==> src/rtl/muldiv_unit.sv <==
// muldiv_unit: iterative 32-bit multiply/divide unit for the MIPS datapath.
// Executes MULT, MULTU, DIV and DIVU over a fixed 34 cycles from the start edge.
// Results go to the HI/LO special registers through one-cycle write strobes.
//
// Ports:
//   clk            system clock, rising edge
//   rst            asynchronous active-high reset
//   start          request a new operation (ignored while busy)
//   op[1:0]        00 MULT, 01 MULTU, 10 DIV, 11 DIVU
//   a, b           rs / rt operand values
//   busy           operation in progress (CALC and FIX)
//   done           one-cycle result-valid pulse
//   hi_out         product[63:32] or remainder
//   lo_out         product[31:0] or quotient
//   hi_we, lo_we   HI/LO write strobes, identical to done
module muldiv_unit #(
  parameter int WIDTH = 32
) (
  input  logic             clk,
  input  logic             rst,
  input  logic             start,
  input  logic [1:0]       op,
  input  logic [WIDTH-1:0] a,
  input  logic [WIDTH-1:0] b,
  output logic             busy,
  output logic             done,
  output logic [WIDTH-1:0] hi_out,
  output logic [WIDTH-1:0] lo_out,
  output logic             hi_we,
  output logic             lo_we
);

  localparam int CW = $clog2(WIDTH);

  typedef enum logic [1:0] {IDLE, CALC, FIX, DONE} state_t;

  state_t           state, state_nx;
  logic [CW-1:0]    cnt;
  logic             accept;

  logic             is_div;
  logic             neg_q;     // quotient / product sign
  logic             neg_r;     // remainder sign (dividend sign)
  logic             b_zero;
  logic [WIDTH-1:0] a_raw;
  logic [WIDTH-1:0] addend;    // multiplicand for MUL, divisor for DIV
  logic [WIDTH-1:0] opr;       // multiplier (shifts right) or dividend (shifts left)
  logic [WIDTH-1:0] acc_hi;    // product high half or partial remainder
  logic [WIDTH-1:0] acc_lo;    // product low half or quotient

  logic             sign_a, sign_b;
  logic [WIDTH-1:0] mag_a, mag_b;
  logic [WIDTH:0]   sum;
  logic [WIDTH:0]   trial;
  logic [WIDTH-1:0] fix_hi, fix_lo;
  logic [2*WIDTH-1:0] prod;

  function automatic logic [WIDTH-1:0] cond_neg_w(input logic [WIDTH-1:0] x, input logic en);
    return en ? (~x + 1'b1) : x;
  endfunction

  function automatic logic [2*WIDTH-1:0] cond_neg_d(input logic [2*WIDTH-1:0] x, input logic en);
    return en ? (~x + 1'b1) : x;
  endfunction

  assign accept = start && (state == IDLE || state == DONE);
  assign hi_we  = done;
  assign lo_we  = done;

  // Magnitudes of the incoming operands; 0x80000000 stays 0x80000000 as unsigned.
  assign sign_a = ~op[0] & a[WIDTH-1];
  assign sign_b = ~op[0] & b[WIDTH-1];
  assign mag_a  = cond_neg_w(a, sign_a);
  assign mag_b  = cond_neg_w(b, sign_b);

  // Shift-add step and restoring-division trial subtraction.
  assign sum   = {1'b0, acc_hi} + (opr[0] ? {1'b0, addend} : '0);
  assign trial = {acc_hi, opr[WIDTH-1]} - {1'b0, addend};

  always_comb begin
    prod   = cond_neg_d({acc_hi, acc_lo}, neg_q);
    fix_hi = prod[2*WIDTH-1:WIDTH];
    fix_lo = prod[WIDTH-1:0];
    if (is_div) begin
      if (b_zero) begin
        fix_hi = a_raw;
        fix_lo = '1;
      end else begin
        fix_hi = cond_neg_w(acc_hi, neg_r);
        fix_lo = cond_neg_w(acc_lo, neg_q);
      end
    end
  end

  always_comb begin
    state_nx = state;
    unique case (state)
      IDLE, DONE: state_nx = start ? CALC : IDLE;
      CALC:       if (cnt == CW'(WIDTH-1)) state_nx = FIX;
      FIX:        state_nx = DONE;
      default:    state_nx = IDLE;
    endcase
  end

  // Control and architecturally visible outputs.
  always_ff @(posedge clk or posedge rst) begin
    if (rst) begin
      state  <= IDLE;
      cnt    <= '0;
      busy   <= 1'b0;
      done   <= 1'b0;
      hi_out <= '0;
      lo_out <= '0;
    end else begin
      state <= state_nx;
      busy  <= (state_nx == CALC) || (state_nx == FIX);
      done  <= (state_nx == DONE);
      if (accept)
        cnt <= '0;
      else if (state == CALC)
        cnt <= cnt + CW'(1);
      if (state == FIX) begin
        hi_out <= fix_hi;
        lo_out <= fix_lo;
      end
    end
  end

  // Datapath: operand capture on accept, one iteration per CALC cycle.
  always_ff @(posedge clk) begin
    if (accept) begin
      is_div <= op[1];
      neg_q  <= sign_a ^ sign_b;
      neg_r  <= sign_a;
      b_zero <= (b == '0);
      a_raw  <= a;
      addend <= op[1] ? mag_b : mag_a;
      opr    <= op[1] ? mag_a : mag_b;
      acc_hi <= '0;
      acc_lo <= '0;
    end else if (state == CALC) begin
      if (is_div) begin
        // Non-negative trial keeps the subtraction and yields a 1 quotient bit.
        acc_hi <= trial[WIDTH] ? {acc_hi[WIDTH-2:0], opr[WIDTH-1]} : trial[WIDTH-1:0];
        acc_lo <= {acc_lo[WIDTH-2:0], ~trial[WIDTH]};
        opr    <= {opr[WIDTH-2:0], 1'b0};
      end else begin
        acc_hi <= sum[WIDTH:1];
        acc_lo <= {sum[0], acc_lo[WIDTH-1:1]};
        opr    <= {1'b0, opr[WIDTH-1:1]};
      end
    end
  end

endmodule

==> config.mk <==
export PLATFORM = ihp-sg13g2
export DESIGN_NAME = muldiv_unit
export DESIGN_NICKNAME = d
export VERILOG_FILES = /design/src/rtl/muldiv_unit.sv
export SDC_FILE = /design/constraint.sdc
export NUM_CORES = 1
export LEC_CHECK = 0
export BUFFER_PORTS_ARGS = -buffer_cell sg13g2_buf_2
export CORE_MARGIN = 20
export CORE_UTILIZATION = 55
export DETAILED_ROUTE_END_ITERATION = 7
export HOLD_SLACK_MARGIN = 0.12
export PLACE_DENSITY = 0.74
export REMOVE_ABC_BUFFERS = 1
export SLEW_MARGIN = 20
export SYNTH_ARGS = -nofsm -noshare
export SYNTH_HDL_FRONTEND = slang
export SYNTH_SLANG_ARGS = --single-unit
==> constraint.sdc <==
create_clock -name clk -period 4.3 [get_ports clk]
set_clock_uncertainty 0.2 [all_clocks]
set_input_delay 0.215 -clock clk [delete_from_list [all_inputs] [get_ports clk]]
set_output_delay 0.215 -clock clk [all_outputs]
set_load 0.005 [all_outputs]
==> results of run 1 <==
-- registers in the layout (all words and copies together), names as in the netlist --
| signal | count |
|---|---|
| is_div | 1 |
| lo_out | 32 |
| state | 2 |
| hi_out | 32 |
| acc_hi | 32 |
| addend | 32 |
| cnt | 5 |
| a_raw | 32 |
| busy | 1 |
| opr | 32 |
| b_zero | 1 |
| done | 1 |
| neg_r | 1 |
| neg_q | 1 |
| acc_lo | 32 |
-- Yosys cell counts (35+ instances only) --
library cell	count
nor3_1	99
dfrbpq_1	237
a21oi_1	179
nand2_1	299
a221oi_1	49
a21o_1	35
o21ai_1	299
nor2_1	261
nand2b_1	65
xnor2_1	168
inv_1	131
buf_1	315
nand3_1	77
a22oi_1	126
mux2_1	114
xor2_1	63
-- what timing repair did --
action / in CTS / in global routing
resized for setup: 0 / 0
hold buffers: 116 / 0
endpoints found under the hold margin: 137 / 0
setup buffers: 0 / 0
-- final timing paths --
kind,start,endpoint,cells past startpoint
max,addend[7],acc_hi[5],15
min,a_raw[11],a_raw[11],2
max reg2reg,addend[7],acc_hi[5],15
min reg2reg,a_raw[11],a_raw[11],2
max in group asynchronous,rst,hi_out[28],6
min in group asynchronous,rst,lo_out[9],3
-- metal layers --
layer   global-route usage [%]  up-vias
Metal4                   0.908       16
Metal5                       0        -
Metal1                       -    10100
Metal3                    20.7      986
Metal2                    29.2     9300
-- through the flow --
stage | setup slack [ps] | power, W | cell area [µm²] | utilization [%]
after global placement | 922 | 0.0109 | 37700 | 59.2
after global routing | 541 | 0.0141 | 41300 | 64.8
final | 776 | 0.0133 | 41300 | 64.8
after floorplan | 105 | 0.00933 | 34500 | -
after CTS | 841 | 0.0132 | 41300 | 64.8
after detailed placement | 874 | 0.0111 | 37700 | 59.2
-- worst max-delay path, cell delays in order, from the launching register on --
cell and delay, ps:
dfrbpq_1 250, buf_1 200, nand2b_1 120, nand4_1 90, a21oi_1 50, o21ai_1 180, a21oi_1 190, o21ai_1 180
nand4_1 270, and4_1 190, nor3_1 440, mux2_1 340, buf_1 240, a22oi_1 140, mux2_1 180, a221oi_1 120
-- area by class of cell --
class	instances	area, µm²
Fill cell	3232	22400
Multi-Input combinational cell	2048	21000
Sequential cell	237	11600
Timing Repair Buffer	529	5140
Clock buffer	42	1690
Tie cell	164	1190
Inverter	131	713
-- cells in the final DEF, fill, tap and decap left out, types with 131 or more instances in the layout --
cell and instances:
tiehi 164, a21oi_1 179, nand2_1 299, o21ai_1 299, xnor2_1 168, nor2_1 261, dfrbpq_1 237, buf_2 137
inv_1 131, buf_1 276
-- cell families (layout without fill, tap and decap cells) --
group	Yosys count	after routing
simple gates	1015	1015
compound gates	688	688
buf+inv	479	702
flops	237	237
xor+xnor	231	231
mux	114	114
other cells	1	164
-- power by group --
part	switching [W]	internal, W	total (W)
sequential	0.000628	0.00423	0.00486
clock	0.000681	0.00125	0.00193
combinational	0.00382	0.00273	0.00655
==> results_dict.tcl, run 1 <==
set metrics [dict create \
    synth_area_leaders "dfrbpq_1, o21ai_1, xnor2_1" \
    start_kind "register" \
    finalWirelength_mm 85.9 \
    drive_above_1_share_pct 6.13 \
    coreArea_um2 63700 \
    seq_area_frac_synth_pct 32.2 \
    nNetsFinal 3219 \
    vias 20400 \
    min_period_over_period_pct 82.0 \
    netlist_instances 2765 \
    outcome "complete, no violations" \
    dp_hpwl_mm 67.1 \
    cts_sinks 237 \
    power_density_nw_per_um2 323 \
    rrSetupSlack_ps 780 \
    gp_congestion 0.543 \
    drv_slew 0 \
    crit_fanout 8 \
    grt_pass1_vias 19600 \
    drtIter0Drc 1318 \
    synth_top_area_share_pct 32.2 \
    synth_area_per_cell_um2 13.0 \
    synthMuxAreaShare_pct 5.74 \
    wl_per_cell_um 27.2 \
    highest_layer "Metal5" \
    drt.antenna.violating_nets 0 \
    ys_ff_latch 237 \
    cp.required_ps 4260 \
    syn_area_um2 36000 \
    grt.overflow.total 0 \
    fin_cells 3151 \
    critPathKind "register to register" \
    arrival_ps 3480 \
    placed_cells 2993 \
    routed-wl-metal3_mm 39.6 \
    synth_cell_types 36 \
    grt_max_degree 9 \
    yosys_warnings 1 \
    hold_viol 0 \
    dr.pass1.iters 5 \
    area_delta_synth_final_pct 14.7 \
    initial_core_util_pct 56.5 \
    die_w_um 296 \
    holdWs_ps 118 \
    grt_first_pass_wirelength_mm 133 \
    drv_fanout 0 \
    cts_tree "built" \
    max_slew.worst_pin.slew_ps 595 \
    dieHeight_um 296 \
    synth_xor_area_share_pct 9.31 \
    fin_tns_setup_ps 0 \
    root_buffer "buf_8" \
    antenna_found_initial 0 \
    row_count 66 \
    period_needed_ps 3520 \
    timing.fmax_mhz 284 \
    power.leakage_nw 1650 \
    cts_buffer_depth 3 \
    portBuffers 136 \
    drv_cap 0 \
    synth_comb_area_leader "simple AND/OR/NAND/NOR gates" \
    yosysTopAreaCell "dfrbpq_1" \
    diodes 0 \
    max-slew-margin-rel_pct 76.3 \
    synth_compound_area_share_pct 19.0 \
    grt_usage_pct 12.5 \
    metal4WireLength_mm 6.05 \
    worstHoldPathType "register to register" \
    critPathCaptureType "register" \
    synth-simple-area-share_pct 24.1 \
    ios 137 \
    wl_metal2_mm 40.0 \
    clk_latency_ps 300 \
    dieArea_um2 87600 \
    n_tap_cell 0 \
    vdd_drop_max_mv 9.24 \
    drc 0 \
    synth_flop_cell "dfrbpq_1" \
    viasPerCell 6.49 \
    cts_max_level 3 \
    cts_buffers 39 \
    rsz0062_at_grt "no" \
    clkTransAtPathRegs_ps 30 \
    finalSetupViolations 0 \
]
No activity file was read; power rests on OpenSTA's default activity.
==> run 2: changes to the inputs <==
Settings changed: PLACE_DENSITY 0.74 to 0.77.
Clock period 4.3 ns to 3.2 ns, I/O delays scaled along.
==> run 2 against run 1 <==
Effect of this change: fmax is 16% higher; combinational power is 38% higher; cell count is 1.9% higher; sequential share of layout area is 0.44 points lower; global-route usage is 0.52 points higher; core utilization is 1.0 points higher; design area is 1.6% higher; sequential power is 36% higher; routed wire length is 5.1% higher; highest routed layer unchanged.
==> results_dict.tcl, run 2 (synthesized netlist as in run 1, its figures left out) <==
set metrics [dict create \
    crit_fanout 8 \
    max_stage_delay_ps 300 \
    grt.busiest_layer "Metal2" \
    cts_tree "built" \
    dpl-instance-area_um2 38100 \
    fin_area_um2 42000 \
    min_period_over_period_pct 95.3 \
    worstHoldPathType "register to register" \
    layout_common_cells "buf_1, nand2_1, o21ai_1" \
    grt_usage_pct 13.0 \
    area_delta_synth_final_pct 16.5 \
    start_kind "register" \
    outcome "complete, no violations" \
    coreArea_um2 63700 \
    diodes 0 \
    row_count 66 \
    clk_latency_ps 300 \
    drv_fanout 0 \
    cp_slowest_cell "or3_2" \
    use_metal3_pct 20.6 \
    finalSetupViolations 0 \
    fin_tns_setup_ps 0 \
    reg2regPathDepth 15 \
    n_tap_cell 0 \
    grt.overflow.total 0 \
    timing.fmax_mhz 328 \
    hold_viol 0 \
    max-slew-margin-rel_pct 80.7 \
    drt.antenna.violating_nets 0 \
    nNetsFinal 3279 \
    viasPerCell 6.60 \
    dieHeight_um 296 \
    power.leakage_nw 1620 \
    clkTransAtPathRegs_ps 30 \
    drtIter0Drc 1691 \
    initial_core_util_pct 56.5 \
    grt_use_metal2_pct 31.4 \
    grt_pass1_vias 20000 \
    max_slew.worst_pin.slew_ps 483 \
    cts_buffer_depth 3 \
    critPathCaptureType "register" \
    drc 0 \
    cts_sinks 237 \
    drive_above_1_share_pct 6.70 \
    critPathKind "register to register" \
    grt_max_degree 9 \
    gp_congestion 0.545 \
    grt_first_pass_wirelength_mm 138 \
    arrival_ps 3020 \
    dieArea_um2 87600 \
    dp_hpwl_mm 69.9 \
    vdd_drop_max_mv 7.04 \
    whs_path_depth 1 \
    antenna_found_initial 1 \
    root_buffer "buf_8" \
    wl_per_cell_um 28.1 \
    cts_max_level 3 \
    path_cells "or4_1 > nor4_2 > nand4_1 > buf_2 > nor4_2 > nand4_1 > nor4_2 > nand3b_1 > or3_2 > buf_4 > buf_4 > buf_1 > o21ai_1 > nand4_1 > nand3_1" \
    power_density_nw_per_um2 434 \
    layout_commonest_cell "buf_1" \
    portBuffers 136 \
    nFillCells 3174 \
    finalWirelength_mm 90.2 \
    ios 137 \
    dr.pass1.iters 5 \
    metal4_usage_pct 1.08 \
    cp.required_ps 3170 \
    cts_buffers 39 \
    drv_cap 0 \
    vias 21200 \
    period_needed_ps 3050 \
    drv_slew 0 \
    die_w_um 296 \
]
-- run 2: cell types whose count changed in the layout (fill, tap and decap cells not counted), moves of 2 or more --
cell	change
nor4_2	+2
buf_8	+2
buf_1	+33
buf_4	+4
buf_2	+10
nor4_1	-2
dlygate4sd3_1	+11
-- run 2: repair_timing --
| item | in CTS | in global routing |
|---|---|---|
| endpoints found under the setup margin | 0 | 39 |
| endpoints found under the hold margin | 133 | 0 |
| hold buffers | 127 | 0 |
| gates resized for setup | 0 | 6 |
| setup buffers | 0 | 8 |
-- run 2: metal layers --
metal / vias up / wire length (µm)
Metal1: 10300 / -
Metal2: 9667 / 42100
Metal3: 1228 / 40000
Metal4: 35 / 7750
Metal5: - / 296
-- run 2: power by group --
group / internal, W / total (W) / switching, W
logic: 0.00379 / 0.00902 / 0.00522
clock network: 0.00168 / 0.00260 / 0.000921
registers: 0.00568 / 0.00659 / 0.000904
total: 0.0112 / 0.0182 / 0.00705
-- run 2: final timing paths --
kind	startpoint	to	slack, ps
worst max-delay path	acc_lo[1]	hi_out[26]	150
worst min-delay path	hi_out[10]	hi_out[10]	110
min in group asynchronous	rst	lo_out[4]	480
worst min register to register	hi_out[10]	hi_out[10]	110
worst max register to register	acc_lo[1]	hi_out[26]	150
max in group asynchronous	rst	lo_out[29]	1600
-- run 2: critical path: cells and delay by family, from the launching register on --
kind | cells | cell delay (ps)
AOI/OAI and AO/OA | 1 | 120
buffers and inverters | 4 | 470
and+or+nand+nor | 10 | 1900
DFF | 1 | 240
-- run 2: per-stage QoR --
step	std cells	hold slack (ps)	setup WS, ps	util, %	power [W]
after CTS	3203	120	54.4	65.7	0.0179
after floorplan	2580	60.4	-995	-	0.0125
after global routing	3211	125	-96.3	65.9	0.0192
after detailed placement	3034	76.1	147	59.8	0.0151
after global placement	3034	72.8	224	59.8	0.0148
final	3211	114	149	65.9	0.0182
-- run 2: area by class of cell --
class	instances	area, µm²	share of cell area [%]
multi-input cells	2048	21000	50.1
flip-flops and latches	237	11600	27.7
repair buffers	589	5760	13.7
clock buffers	42	1690	4.02
tie cells	164	1190	2.84
inverters	131	713	1.70
==> run 3: changes to the inputs <==
Settings changed: ABC_AREA set to 1, PLACE_DENSITY 0.77 to 0.78.
==> run 3 against run 2 <==
Effect of this change: the flow now finishes with violations (setup timing); core utilization increased by 10 points; largest cell class unchanged; setup slack got worse by 1300 ps; non-clock buffer count increased by 661; clock power increased by 2%; total power increased by 21%; combinational power increased by 37%; first-iteration DRC count increased by 83%; routed wire length increased by 27%; register-to-register slack got worse by 1300 ps; design area increased by 7.8%; sequential share of layout area decreased by 2.0 points; sequential cell count unchanged.
==> results_dict.tcl, run 3 <==
set metrics [dict create \
    dieArea_um2 82000 \
    drv_cap 0 \
    grt_first_pass_wirelength_mm 163 \
    fin_tns_setup_ps -27000 \
    finalSetupViolations 58 \
    antenna_found_initial 0 \
    power_density_nw_per_um2 489 \
    max-slew-margin-rel_pct 79.0 \
    ios 137 \
    drv_slew 0 \
    coreArea_um2 59600 \
    root_buffer "buf_8" \
    cts_tree "built" \
    nNetsFinal 3825 \
    syn_area_um2 33400 \
    layout_setup_ws_ps -1180 \
    post-route-util_pct 76.0 \
    start_kind "register" \
    synth_flop_cell "dfrbpq_1" \
    critPathCaptureType "register" \
    cts_max_level 3 \
    drt.antenna.violating_nets 0 \
    layout_common_cells "buf_1, a21oi_1, inv_1" \
    min_period_over_period_pct 137 \
    row_count 64 \
    grt_usage_pct 17.1 \
    whs_path_depth 2 \
    gp_congestion 0.547 \
    synth_most_common_cell "a21oi_1" \
    vdd_drop_max_mv 12.4 \
    grt_max_degree 9 \
    reg2regPathDepth 39 \
    crit_fanout 7 \
    worstHoldPathType "register to register" \
    dp_hpwl_mm 63.4 \
    drtIter0Drc 3100 \
    timing.fmax_mhz 228 \
    violations "setup timing" \
    dr.pass1.iters 5 \
    synth_top_cells_by_count "a21oi_1, nand2_1, inv_1, dfrbpq_1, o21ai_1" \
    drive_above_1_share_pct 15.1 \
    power.leakage_nw 1320 \
    grt_pass1_vias 22900 \
    dieHeight_um 286 \
    drc 0 \
    clkTransAtPathRegs_ps 30 \
    die_w_um 286 \
    grt.overflow.total 0 \
    hold_viol 0 \
    n_tap_cell 0 \
    cpMostUsedCell "buf_1" \
    ys_ff_latch 237 \
    synth_top_area_share_pct 34.8 \
    synth_cell_types 40 \
    cts_sinks 237 \
    layout_commonest_cell "buf_1" \
    cp_slowest_cell "o21ai_1" \
    area_delta_synth_final_pct 35.5 \
    critPathKind "register to register" \
    fin_cells 3757 \
    arrival_ps 4340 \
    synth_area_leaders "dfrbpq_1, a21oi_1, o21ai_1" \
    placed_cells 3087 \
    viasPerCell 6.70 \
    rsz0062_at_grt "yes" \
    max_slew.worst_pin.slew_ps 526 \
    cp.required_ps 3160 \
    clk_latency_ps 310 \
    cts_buffers 39 \
    yosysTopAreaCell "dfrbpq_1" \
    seq_area_frac_synth_pct 34.8 \
    initial_core_util_pct 56.1 \
    finalWirelength_mm 114 \
    yosys_warnings 1 \
    outcome "finished, violations left" \
    portBuffers 136 \
    max_stage_delay_ps 270 \
    period_needed_ps 4380 \
    synth_area_per_cell_um2 13.3 \
    diodes 0 \
    wl_per_cell_um 30.4 \
    drv_fanout 0 \
    vias 25200 \
    cts_buffer_depth 3 \
    netlist_instances 2516 \
]
==> run 3: layout make-up <==
type,count,area (µm²)
clock buffers,42,1690
fillers,2307,14300
inverters,312,1970
multi-input cells,1752,17300
flip-flops and latches,237,11600
tie cells,164,1190
repair buffers,1250,11400
==> run 3: metrics by stage <==
stage / hold WS (ps) / cell area [µm²] / total power [W] / setup slack [ps]
2_1_floorplan: 59.4 / 31400 / 0.0125 / -5270
3_3_place_gp: 83.3 / 36400 / 0.0150 / -334
3_5_place_dp: 86.4 / 36400 / 0.0154 / -450
4_1_cts: 120 / 44300 / 0.0200 / -290
5_1_grt: 128 / 45200 / 0.0231 / -1270
6_report: 113 / 45200 / 0.0221 / -1180
==> run 3: path summary, 6_finish.rpt <==
check,endpoint,from,slack (ps)
min in group asynchronous,hi_out[3],rst,370
setup / recovery,acc_hi[12],opr[0],-1180
setup reg to reg,acc_hi[12],opr[0],-1180
hold reg to reg,hi_out[8],hi_out[8],110
max in group asynchronous,lo_out[6],rst,1700
hold / removal,hi_out[8],hi_out[8],110
==> run 3: repair_timing <==
action                                  4_1_cts  5_1_grt
pin swaps                                    35      118
hold buffers                                136        1
endpoints found under the hold margin       153        1
endpoints found under the setup margin       54       85
resized for setup                            55      194
setup buffers                               574      171
cloned                                        0        0
==> run 3: kinds of logic (layout without fill, tap and decap cells) <==
family / count (synthesis) / in the layout / synth area share [%]
AOI/OAI and AO/OA: 719 / 719 / 21.0
muxes: 12 / 12 / 0.652
DFF: 237 / 237 / 34.8
xor gates and xnor gates: 121 / 121 / 5.26
buffers and inverters: 526 / 1604 / 15.2
other: 1 / 164 / 0.0217
and+or+nand+nor: 900 / 900 / 23.0
==> run 3: routing by layer <==
metal	GRT usage (%)	vias to the layer above	wire (µm)
Metal5	0.0253	-	804
Metal4	8.84	225	25800
Metal3	21.2	3003	40500
Metal2	41.3	11100	47300
Metal1	-	10800	-
==> run 3: worst max-delay path, delay by kind of cell, from the launching register on <==
family | cells | cell delay, ps
flip-flops | 1 | 230
AND/OR/NAND/NOR | 9 | 1050
AO/OA/AOI/OAI | 2 | 480
buffers and inverters | 28 | 2290
==> run 3: power by group <==
part           switching (W)  internal (W)
Combinational        0.00716       0.00525
Clock               0.000978       0.00168
Sequential          0.000870       0.00617
